--- config.mk ---
export PLATFORM = ihp-sg13g2
export DESIGN_NAME = serial_word_receiver
export DESIGN_NICKNAME = d
export VERILOG_FILES = /design/src/rtl/serial_word_receiver.sv
export SDC_FILE = /design/constraint.sdc
export NUM_CORES = 1
export LEC_CHECK = 0
export BUFFER_PORTS_ARGS = -buffer_cell sg13g2_buf_2
export CAP_MARGIN = 10
export CORE_AREA = 18 18 91 94
export DETAILED_ROUTE_END_ITERATION = 10
export DIE_AREA = 0 0 109 112
export HOLD_SLACK_MARGIN = 0.08
export MAX_ROUTING_LAYER = Metal4
export PLACE_DENSITY_LB_ADDON = 0.05
export SETUP_SLACK_MARGIN = 0.02
export SLEW_MARGIN = 20
export SYNTH_ARGS = -nofsm -noshare
export SYNTH_HDL_FRONTEND = slang
export SYNTH_SLANG_ARGS = --single-unit
--- constraint.sdc ---
create_clock -name clk -period 0.8 [get_ports clk]
set_clock_uncertainty 0.05 [all_clocks]
set_input_delay 0.04 -clock clk [delete_from_list [all_inputs] [get_ports clk]]
set_output_delay 0.04 -clock clk [all_outputs]
set_load 0.005 [all_outputs]
--- src/rtl/serial_word_receiver.sv ---
// Serial-to-parallel receiver for the load/shift serial link: assembles WIDTH-bit LSB-first words.
// Optional even-parity check on the end-of-frame slot is enabled by defining SERIAL_RX_PARITY_EN.
module serial_word_receiver #(
  parameter int WIDTH = 4,
  parameter int CW    = $clog2(WIDTH + 1)
) (
  input  logic             clk,
  input  logic             reset,
  input  logic             rx_en,
  input  logic             rx_in,
  input  logic             data_ack,
  output logic [WIDTH-1:0] data_out,
  output logic             data_valid,
  output logic [CW-1:0]    counter,
  output logic             busy,
  output logic             overrun,
  output logic             abort_err,
  output logic             parity_err
);

  typedef enum logic [1:0] {IDLE, SHIFT, COMPLETE} state_t;

  state_t           state, next_state;
  logic [WIDTH-1:0] shreg, shreg_next;
  logic [CW-1:0]    counter_next;
  logic             deliver, drop, abort_now;

  // Handshake: a word is offered while data_valid=1; it is consumed on an edge where data_ack=1.
  always_ff @(posedge clk or posedge reset) begin
    if (reset) state <= IDLE;
    else       state <= next_state;
  end

  always_comb begin
    next_state   = state;
    shreg_next   = shreg;
    counter_next = counter;
    deliver      = 1'b0;
    drop         = 1'b0;
    abort_now    = 1'b0;
    case (state)
      IDLE: begin
        if (rx_en) begin
          shreg_next    = '0;
          shreg_next[0] = rx_in;
          counter_next  = CW'(1);
          next_state    = SHIFT;
        end else begin
          counter_next = '0;
        end
      end
      SHIFT: begin
        if (rx_en) begin
          for (int i = 0; i < WIDTH; i++) begin
            if (counter == CW'(i)) shreg_next[i] = rx_in;
          end
          counter_next = counter + 1'b1;
          if (counter == CW'(WIDTH - 1)) next_state = COMPLETE;
        end else begin
          // Link dropped before the word was complete: discard it.
          abort_now    = 1'b1;
          shreg_next   = '0;
          counter_next = '0;
          next_state   = IDLE;
        end
      end
      COMPLETE: begin
        if (!data_valid || data_ack) deliver = 1'b1;
        else                         drop    = 1'b1;
        counter_next = '0;
        next_state   = rx_en ? SHIFT : IDLE;
      end
      default: begin
        counter_next = '0;
        next_state   = IDLE;
      end
    endcase
  end

  always_ff @(posedge clk or posedge reset) begin
    if (reset) begin
      shreg      <= '0;
      counter    <= '0;
      busy       <= 1'b0;
      data_out   <= '0;
      data_valid <= 1'b0;
      overrun    <= 1'b0;
      abort_err  <= 1'b0;
    end else begin
      shreg   <= shreg_next;
      counter <= counter_next;
      busy    <= (next_state != IDLE);
      if (deliver) begin
        data_out   <= shreg;
        data_valid <= 1'b1;
      end else if (data_ack && data_valid) begin
        data_valid <= 1'b0;
      end
      if (drop)      overrun   <= 1'b1;
      if (abort_now) abort_err <= 1'b1;
    end
  end

`ifdef SERIAL_RX_PARITY_EN
  logic parity_q;

  // rx_in in the COMPLETE slot is the even-parity bit; the flag travels with the delivered word.
  always_ff @(posedge clk or posedge reset) begin
    if (reset)                        parity_q <= 1'b0;
    else if (deliver)                 parity_q <= ((^shreg) != rx_in);
    else if (data_ack && data_valid)  parity_q <= 1'b0;
  end

  assign parity_err = parity_q;
`else
  assign parity_err = 1'b0;
`endif

endmodule

==> results.cfg, run 1 <==
[global_routing]
busiest_layer = Metal2
grt.metal2_usage = 0.08973
grtUsageTotal = 0.04858
antenna_found_initial = 0
grt_pass1_wl_um = 4370
use_metal4 = 0
grt_pass1_vias = 689
metal3_usage = 0.05391
gr-total-overflow = 0
grt_start_max_net_pins = 9

[route]
drtPass1Iterations = 3
drt_iter0_drc = 35
ant_nets = 0
wire_per_inst_um = 23.36
drc = 0
vias_per_cell = 5.544
vias = 632
wirelength_um = 2663

[job]
drv_cap = 0

[power]
combPwrFrac = 0.067
seq_power_share = 0.677
p_sw_uw = 279.6
p_sw_frac = 0.1590
p_per_area_nw_per_um2 = 948.6
irDropWorstVdd_v = 0.005914
internal_power_uw = 1479
total_leakage_power_uw = 0.2164
clockPowerShare = 0.256

[hold_path]
hold_end = data_valid
worstHoldStart = data_ack
worstHoldPathType = primary input to flip-flop
hold_path_depth = 3

[critical_path]
worst_ep_arrival_time_ps = 810
crit_type = flip-flop to flip-flop
critPathLaunchType = flip-flop
r2r_slack_ps = 10
ff2ff_path_depth = 3
crit_required_ps = 820
worstSetupEndpointType = flip-flop
reg2reg_to = data_out[1]
reg2reg_from = state[0]
crit_fanout = 4

[clock_tree]
cts_max_level = 2
cts_hold_buf = 3
cts_buffer_depth = 2
cts.sink_count = 17
cts-root-buf = buf_4
cts_buffers = 5
cts_tree = built
clk_latency_ps = 190
clk_pin_slew_ps = 40

[placed_design]
place_inst = 99
place_ws_ps = -5.987
place_congestion = 0.5904
dpl_cell_area_sq_um = 1669
dp_hpwl_um = 1969
io_buffers = 15

[timing]
final_hold_viol_count = 0
slew_headroom = 0.9500
fin_crit_sh = 0.9866
tns_ps = 0
slew_viol_final = 0
worst_pin_slew_ps = 125.4
fmax_ghz = 1.267
layout_min_cycle_time_ps = 789.3
fanout_violations = 0
setup_viol_count_final = 0
rsz0062_at_grt = yes
final.setup.worst_slack_ps = 10.72

[floorplan]
n_tap_cell = 0
die_width_um = 109
io_pins = 17
fp.dieH_um = 112
dieArea_sq_um = 12210
initial_core_util = 0.2754
coreArea_sq_um = 5206
rows = 19

[logic_synthesis]
netlist_area_sq_um = 1433
yosysSeqAreaShare = 0.5810
yosysUniqueCellTypes = 25
avgSynthCellArea_sq_um = 19.37
yosys.area.top_type = dfrbpq_1
syn_nets = 79
yosys-top-cells-area = dfrbpq_1 58%, mux2_1 5.1%, nand3_1 5.1%, a21o_1 4.4%, nand2b_1 2.5%
synth_top_area_frac = 0.5810
synth_seq_cells = 17
synthCells = 74
yosysWarningCount = 1

[run_status]
outcome = finished, final reports clean

[cells_and_area]
finish.net_count = 118
drive_above_1_share = 0.3246
layout-area-overhead-vs-synth_pct = 29.37
fin_cells = 114
post-route-cell-area_sq_um = 1854
antenna_cells = 0
worst max path at each step:
stage | start | to | slack, ps | depth (start not counted)
2_1_floorplan | counter[0] | shreg[3] | 30 | 3
3_3_place_gp | state[0] | state[1] | 3 | 4
3_5_place_dp | state[0] | data_out[3] | -6 | 3
4_1_cts | state[0] | data_out[1] | -3 | 3
5_1_grt | state[0] | data_out[1] | -30 | 3
6_report | state[0] | data_out[1] | 10 | 3
cell usage after synthesis:
master / n
dfrbpq_1: 17
nand3_1: 8
a21o_1: 5
mux2_1: 4
nand2b_1: 4
o21ai_1: 4
a21oi_1: 3
inv_1: 3
nor2_1: 3
nor2b_1: 3
nor3_1: 3
nand2_1: 2
nand3b_1: 2
nand4_1: 2
and2_1: 1
buf_1: 1
buf_2: 1
buf_8: 1
nor2_2: 1
nor2b_2: 1
or3_2: 1
or4_1: 1
tielo: 1
xnor2_1: 1
xor2_1: 1
power by group through the flow:
stage | clock network [uW] | logic [uW] | registers (uW)
detailed placement | 0 | 107 | 1200
floorplan | 0 | 55.9 | 1200
global route | 514 | 133 | 1190
CTS | 473 | 118 | 1190
global placement | 0 | 109 | 1200
finish | 450 | 118 | 1190
cells in the final DEF, fill, tap and decap left out, drive strengths merged:
master / Yosys / final
nand3: 8 / 8
nand4: 2 / 2
a21oi: 3 / 3
nand3b: 2 / 2
xnor2: 1 / 1
dfrbpq: 17 / 17
o21ai: 4 / 4
xor2: 1 / 1
nor3: 3 / 3
inv: 3 / 6
and2: 1 / 1
nor2b: 4 / 4
tielo: 1 / 1
a21o: 5 / 5
or3: 1 / 1
nand2b: 4 / 4
mux2: 4 / 4
buf: 3 / 37
nor2: 4 / 4
dlygate4sd3: 0 / 3
nand2: 2 / 2
or4: 1 / 1
area by class of cell:
type,instances,area (sq um)
Clock buffer,5,72.58
Inverter,3,16.33
Multi-Input combinational cell,50,546.1
Tie cell,1,7.258
Fill cell,352,3351
Clock inverter,3,16.33
Timing Repair Buffer,35,355.6
Sequential cell,17,840.1
metrics by stage:
stage | util | power, uW | hold slack, ps
after floorplan | - | 1254 | 75.53
after global placement | 0.3207 | 1308 | 207.5
after detailed placement | 0.3207 | 1307 | 200.7
after CTS | 0.3559 | 1779 | -0.1702
after global routing | 0.3562 | 1840 | 9.706
final | 0.3562 | 1759 | 3.861
worst max-delay path, cell delays in order, from the launching register on:
cell and delay, ps:
dfrbpq_2 200, nand2b_1 110, nor2_2 130, mux2_1 190
per-layer routing:
layer | up-vias | wire, um
Metal2 | 284 | 1445
Metal4 | 0 | 0
Metal1 | 348 | -
Metal5 | - | 0
Metal3 | 0 | 1217
what timing repair did:
item / in CTS / in global routing
gates resized for setup: 1 / 8
pin swaps: 2 / 2
setup buffers: 6 / 0
setup endpoints to repair: 10 / 14
endpoints found under the hold margin: 8 / 2
registers in the layout, summed over array words and instances (netlist names):
register,flops
abort_err,1
busy,1
counter,3
data_out,4
data_valid,1
overrun,1
shreg,4
state,2
cells by family after synthesis:
kind of cell,after synthesis,synth area share
other cells,1,0.005063
compound gates,12,0.08861
xor+xnor,2,0.02025
flops,17,0.5810
mux,4,0.05063
buf+inv,6,0.03924
simple gates,32,0.2152
Power figures use the tool's default switching activity.
==> inputs of run 2 (changes only) <==
Settings changed: ABC_AREA from default to 1, CORE_AREA 18 18 91 94 to 18 18 81 84, DIE_AREA 0 0 109 112 to 0 0 99 102.
==> run 2 against run 1 <==
The run now ends with negative hold slack unresolved. Worst setup slack improved by 9.9 ps. Clock power decreased by 27%. Register-to-register slack about the same. Worst hold slack got worse by 9.7 ps. Core utilization increased by 7.6 points. First-iteration DRC count decreased by 80%. Maximum frequency increased by 1.3%. Critical path depth increased by 4. Via count decreased by 13%. Combinational power increased by 49%. Sequential cell count unchanged. Largest power group unchanged.
==> results.cfg, run 2 <==
[floorplan]
io_pins = 17
rows = 17
dieArea_sq_um = 10100
n_tap_cell = 0
fp.dieH_um = 102
coreArea_sq_um = 4010
initial_core_util = 0.3439
die_width_um = 99

[clock_tree]
cts_max_level = 2
cts_buffer_depth = 2
cts-root-buf = buf_2
cts_hold_buf = 2
cts_buffers = 5
clk_latency_ps = 190
cts_tree = built
clk_pin_slew_ps = 60
cts.sink_count = 17

[critical_path]
crit_required_ps = 830
crit_path_end = shreg[3]
worst_ep_arrival_time_ps = 800
worstSetupEndpointType = flip-flop
reg2reg_to = shreg[3]
ff2ff_path_depth = 7
r2r_slack_ps = 20
crit_type = flip-flop to flip-flop
crit_start = state[1]
critPathLaunchType = flip-flop
crit_fanout = 4
reg2reg_from = state[1]

[cells_and_area]
finish.net_count = 118
fin_cells = 114
finish.utilization = 0.4326
final_cell_mix = 22 x buf_2, 14 x nand2_1, 13 x dfrbpq_1, 9 x nand2_2, 9 x inv_1
layout.area.seq_sq_um = 840.1
fill_cells = 261
layout-area-overhead-vs-synth_pct = 25.79
mostFrequentLayoutCell = buf_2
drive_above_1_share = 0.3772
antenna_cells = 0
reg_top3 = data_out x4, shreg x4, counter x3
multi_input_area_sq_um = 506.2

[global_routing]
grt_start_max_net_pins = 9
grt_pass1_wl_um = 3434
grtUsageTotal = 0.04636
gr-total-overflow = 0
antenna_found_initial = 0
grt_pass1_vias = 588

[logic_synthesis]
synth_seq_cells = 17
synth_top_area_frac = 0.6039
synth_common_cells = 22 x nand2_1, 17 x dfrbpq_1, 8 x inv_1, 8 x nand3_1
synth_comb_area_leader = simple AND/OR/NAND/NOR gates
syn_nets = 85
yosysWarningCount = 1
yosysSeqAreaShare = 0.6039
synthMuxAreaShare = 0.05263
yosys-top-cells-area = dfrbpq_1 60%, nand2_1 12%, mux2_1 5.3%, nand3_1 5.3%, inv_1 3.2%
netlist_area_sq_um = 1379
yosysUniqueCellTypes = 18
synthSimpleGateAreaFrac = 0.2434
synth_compound_area_frac = 0.05000
yosys.area.top_type = dfrbpq_1
synthFlopType = dfrbpq_1
synthCells = 80
avgSynthCellArea_sq_um = 17.24
yosysMostFrequentCell = nand2_1
synth_xor_area_frac = 0

[timing]
rsz0062_at_grt = yes
setup_viol_count_final = 0
layout_min_cycle_time_ps = 779.4
fmax_ghz = 1.283
final_hold_viol_count = 1
slew_viol_final = 0
fin_crit_sh = 0.9742
hold_ws_ps = -5.819
slew_headroom = 0.9338
worst_pin_slew_ps = 165.9
fanout_violations = 0

[power]
p_per_area_nw_per_um2 = 1014
power_uw = 1759
total_leakage_power_uw = 0.1501
irDropWorstVdd_v = 0.01017

[route]
vias = 550
vias_per_cell = 4.825
drtPass1Iterations = 3
drc = 0
wirelength_um = 2202
drt_iter0_drc = 7
ant_nets = 0
wire_per_inst_um = 19.32

[run_status]
violations = negative hold slack
outcome = complete, but fails checks

[hold_path]
worstHoldPathType = primary input to flip-flop
hold_path_depth = 4

[placed_design]
place_inst = 100
dp_hpwl_um = 1683
place_congestion = 0.5793
io_buffers = 15

[job]
drv_cap = 0
## run 2: per-stage QoR
stage	hold WS (ps)	worst slack, ps	instance area, sq um	setup TNS, ps
floorplan	99.14	33.48	1379	0
global placement	204.9	2.924	1569	0
detailed placement	201.3	8.337	1569	0
CTS	4.990	15.11	1669	0
global route	-20.67	-24.39	1735	-65.79
finish	-5.819	20.64	1735	0
## run 2: cells by family (layout without fill, tap and decap cells)
group | Yosys count | count (layout)
compound gates | 7 | 7
buf+inv | 10 | 44
flops | 17 | 17
mux | 4 | 4
other cells | 1 | 1
simple gates | 41 | 41
## run 2: final cells by class
type	instances	share of cell area
clock buffers	5	0.02615
clock inverters	3	0.009414
inverters	9	0.03347
multi-input cells	52	0.2918
flip-flops and latches	17	0.4843
tie cells	1	0.004184
repair buffers	27	0.1506
## run 2: timing repair
item | 4_1_cts | 5_1_grt
setup buffers | 0 | 4
hold endpoints to repair | 9 | 4
pin swaps | 0 | 7
endpoints found under the setup margin | 3 | 11
gates resized for setup | 2 | 13
## run 2: worst min path at each step
| stage | to | slack [ps] | startpoint |
|---|---|---|---|
| 2_1_floorplan | counter[0] | 100 | rx_en |
| 3_3_place_gp | counter[0] | 200 | rx_en |
| 3_5_place_dp | counter[0] | 200 | rx_en |
| 4_1_cts | counter[0] | 5 | rx_en |
| 5_1_grt | data_valid | -20 | data_ack |
| 6_report | data_valid | -6 | data_ack |
## run 2: power by group
part	switching, uW	internal (uW)
registers	30.6	1220
clock network	194	135
logic	90.1	85.9
## run 2: critical path, cell delays in order, from the launching register on
cell	delay [ps]
dfrbpq_2	200
inv_4	40
nand2_2	50
nor2b_2	120
nand2_2	100
nand2_2	40
nand2_2	40
nand2_1	30
## run 2: per-layer routing
layer	wire length, um	global-route usage	part of all wire
Metal2	1263	0.08134	0.57
Metal3	939	0.05537	0.43
Metal4	0	0	0
Metal5	0	-	0
==> inputs of run 3 (changes only) <==
Settings changed: ABC_AREA 1 to default.
Clock period 0.8 ns to 0.81 ns, I/O delays scaled along.
==> run 3 against run 2 <==
The flow now finishes without violations. Via count is 15% higher. Sequential cell count stayed put. Register-to-register slack better by 20 ps. Die area stayed put. Worst setup slack better by 16 ps. Wire length is 13% higher. Critical endpoint is now data_out[3]. Largest cell class unchanged.
==> results.cfg, run 3 (same netlist as run 1, synthesis figures left out) <==
[cells_and_area]
layout-area-overhead-vs-synth_pct = 26.71
fin_cells = 115
finish.utilization = 0.4529
mostFrequentLayoutCell = buf_2
antenna_cells = 0
fill_cells = 256
final_cell_mix = 25 x buf_2, 13 x dfrbpq_1, 11 x buf_1, 8 x nand3_1, 6 x inv_1
finish.net_count = 119
reg_top3 = data_out x4, shreg x4, counter x3
drive_above_1_share = 0.3217
post-route-cell-area_sq_um = 1816

[critical_path]
crit_fanout = 4
reg2reg_to = data_out[3]
critPathLaunchType = primary input
r2r_slack_ps = 40
crit_required_ps = 830
ff2ff_path_depth = 3
max_stage_delay_ps = 340
worstSetupEndpointType = flip-flop
critPathSlowestCell = dlygate4sd3_1
worst_ep_arrival_time_ps = 800
reg2reg_from = state[0]
crit_type = primary input to flip-flop
cp_cell_sequence = dlygate4sd3_1, buf_2, nor2b_2, nor2_2, mux2_1

[clock_tree]
cts_buffer_depth = 2
cts_buffers = 5
cts_tree = built
clk_pin_slew_ps = 60
cts-root-buf = buf_2
clk_latency_ps = 190
cts_max_level = 2
cts.sink_count = 17

[hold_path]
worstHoldPathType = primary input to flip-flop
hold_path_depth = 4
hold_end = counter[1]
worstHoldStart = rx_en

[timing]
fmax_ghz = 1.294
slew_viol_final = 0
rsz0062_at_grt = yes
fin_crit_sh = 0.9543
setup_viol_count_final = 0
fanout_violations = 0
layout_min_cycle_time_ps = 773.0
slew_headroom = 0.9327
final_hold_viol_count = 0
worst_pin_slew_ps = 168.8

[global_routing]
grtUsageTotal = 0.05371
grt_start_max_net_pins = 8
gr-total-overflow = 0
grt_pass1_vias = 714
grt_pass1_wl_um = 4075
antenna_found_initial = 0

[power]
irDropWorstVdd_v = 0.005025
p_per_area_nw_per_um2 = 890.3
total_leakage_power_uw = 0.1441

[route]
drc = 0
wirelength_um = 2484
wire_per_inst_um = 21.60
vias_per_cell = 5.522
vias = 635
drt_iter0_drc = 33
ant_nets = 0
drtPass1Iterations = 2

[floorplan]
die_width_um = 99
initial_core_util = 0.3575
coreArea_sq_um = 4010
fp.dieH_um = 102
dieArea_sq_um = 10100
io_pins = 17
n_tap_cell = 0
rows = 17

[placed_design]
io_buffers = 15
dp_hpwl_um = 1896
place_congestion = 0.5607
dpl_cell_area_sq_um = 1637
place_inst = 100

[job]
drv_cap = 0

[run_status]
outcome = finished, final reports clean
[run 3: changes by cell type in the layout (fill, tap and decap cells not counted), moves of 3 or more]
| cell | before | now |
|---|---|---|
| a21o_1 | 0 | 5 |
| buf_1 | 7 | 11 |
| buf_2 | 22 | 25 |
| inv_1 | 9 | 6 |
| nand2_1 | 14 | 1 |
| nand2_2 | 9 | 1 |
| nor2b_1 | 0 | 3 |
[run 3: worst max-delay path: cells and delay by family]
kind | cells | cell delay (ps)
and+or+nand+nor | 2 | 160
muxes | 1 | 180
buffers and inverters | 2 | 410
[run 3: how the worst max path moves through the flow]
stage                     from     endpoint  depth (start not counted)
floorplan           counter[0]     shreg[3]                          3
global placement      state[0]  data_out[1]                          3
detailed placement    state[0]     shreg[2]                          4
CTS                   state[0]  data_out[0]                          3
global route        counter[0]   counter[2]                          4
finish                data_ack  data_out[3]                          5
[run 3: area by class of cell]
| type | instances | area (sq um) | area share |
|---|---|---|---|
| tie cells | 1 | 7.258 | 0.003996 |
| inverters | 3 | 16.33 | 0.008991 |
| flip-flops and latches | 17 | 840.1 | 0.4625 |
| clock buffers | 5 | 45.36 | 0.02498 |
| clock inverters | 3 | 16.33 | 0.008991 |
| repair buffers | 36 | 341.1 | 0.1878 |
| multi-input cells | 50 | 549.8 | 0.3027 |
[run 3: where the power goes]
group | internal [uW] | switching [uW]
sequential | 1160 | 12.1
combinational | 61.7 | 57.5
clock | 134 | 197
total | 1350 | 266
[run 3: timing repair]
| item | 4_1_cts | 5_1_grt |
|---|---|---|
| gates resized for setup | 3 | 9 |
| setup endpoints to repair | 3 | 13 |
| pin swaps | 0 | 1 |
| setup buffers | 0 | 3 |
| endpoints found under the hold margin | 9 | 0 |
| hold buffers | 4 | 0 |
[run 3: through the flow]
stage | setup slack [ps] | hold WS, ps | setup TNS [ps] | total power (uW)
after CTS | 23.40 | 100.5 | 0 | 1624
final | 37.00 | 103.3 | 0 | 1617
after global placement | 28.32 | 197.2 | 0 | 1282
after detailed placement | 23.11 | 199.4 | 0 | 1283
after floorplan | 35.98 | 76.03 | 0 | 1239
after global routing | -0.2849 | 97.86 | -0.2849 | 1694
[run 3: metal layers]
metal / track usage / part of all wire / wire [um] / vias up
Metal1: - / - / - / 350
Metal2: 0.09215 / 0.56 / 1402 / 281
Metal3: 0.06577 / 0.43 / 1066 / 4
Metal4: 0 / 0.0060 / 15 / 0
Metal5: - / 0 / 0 / -
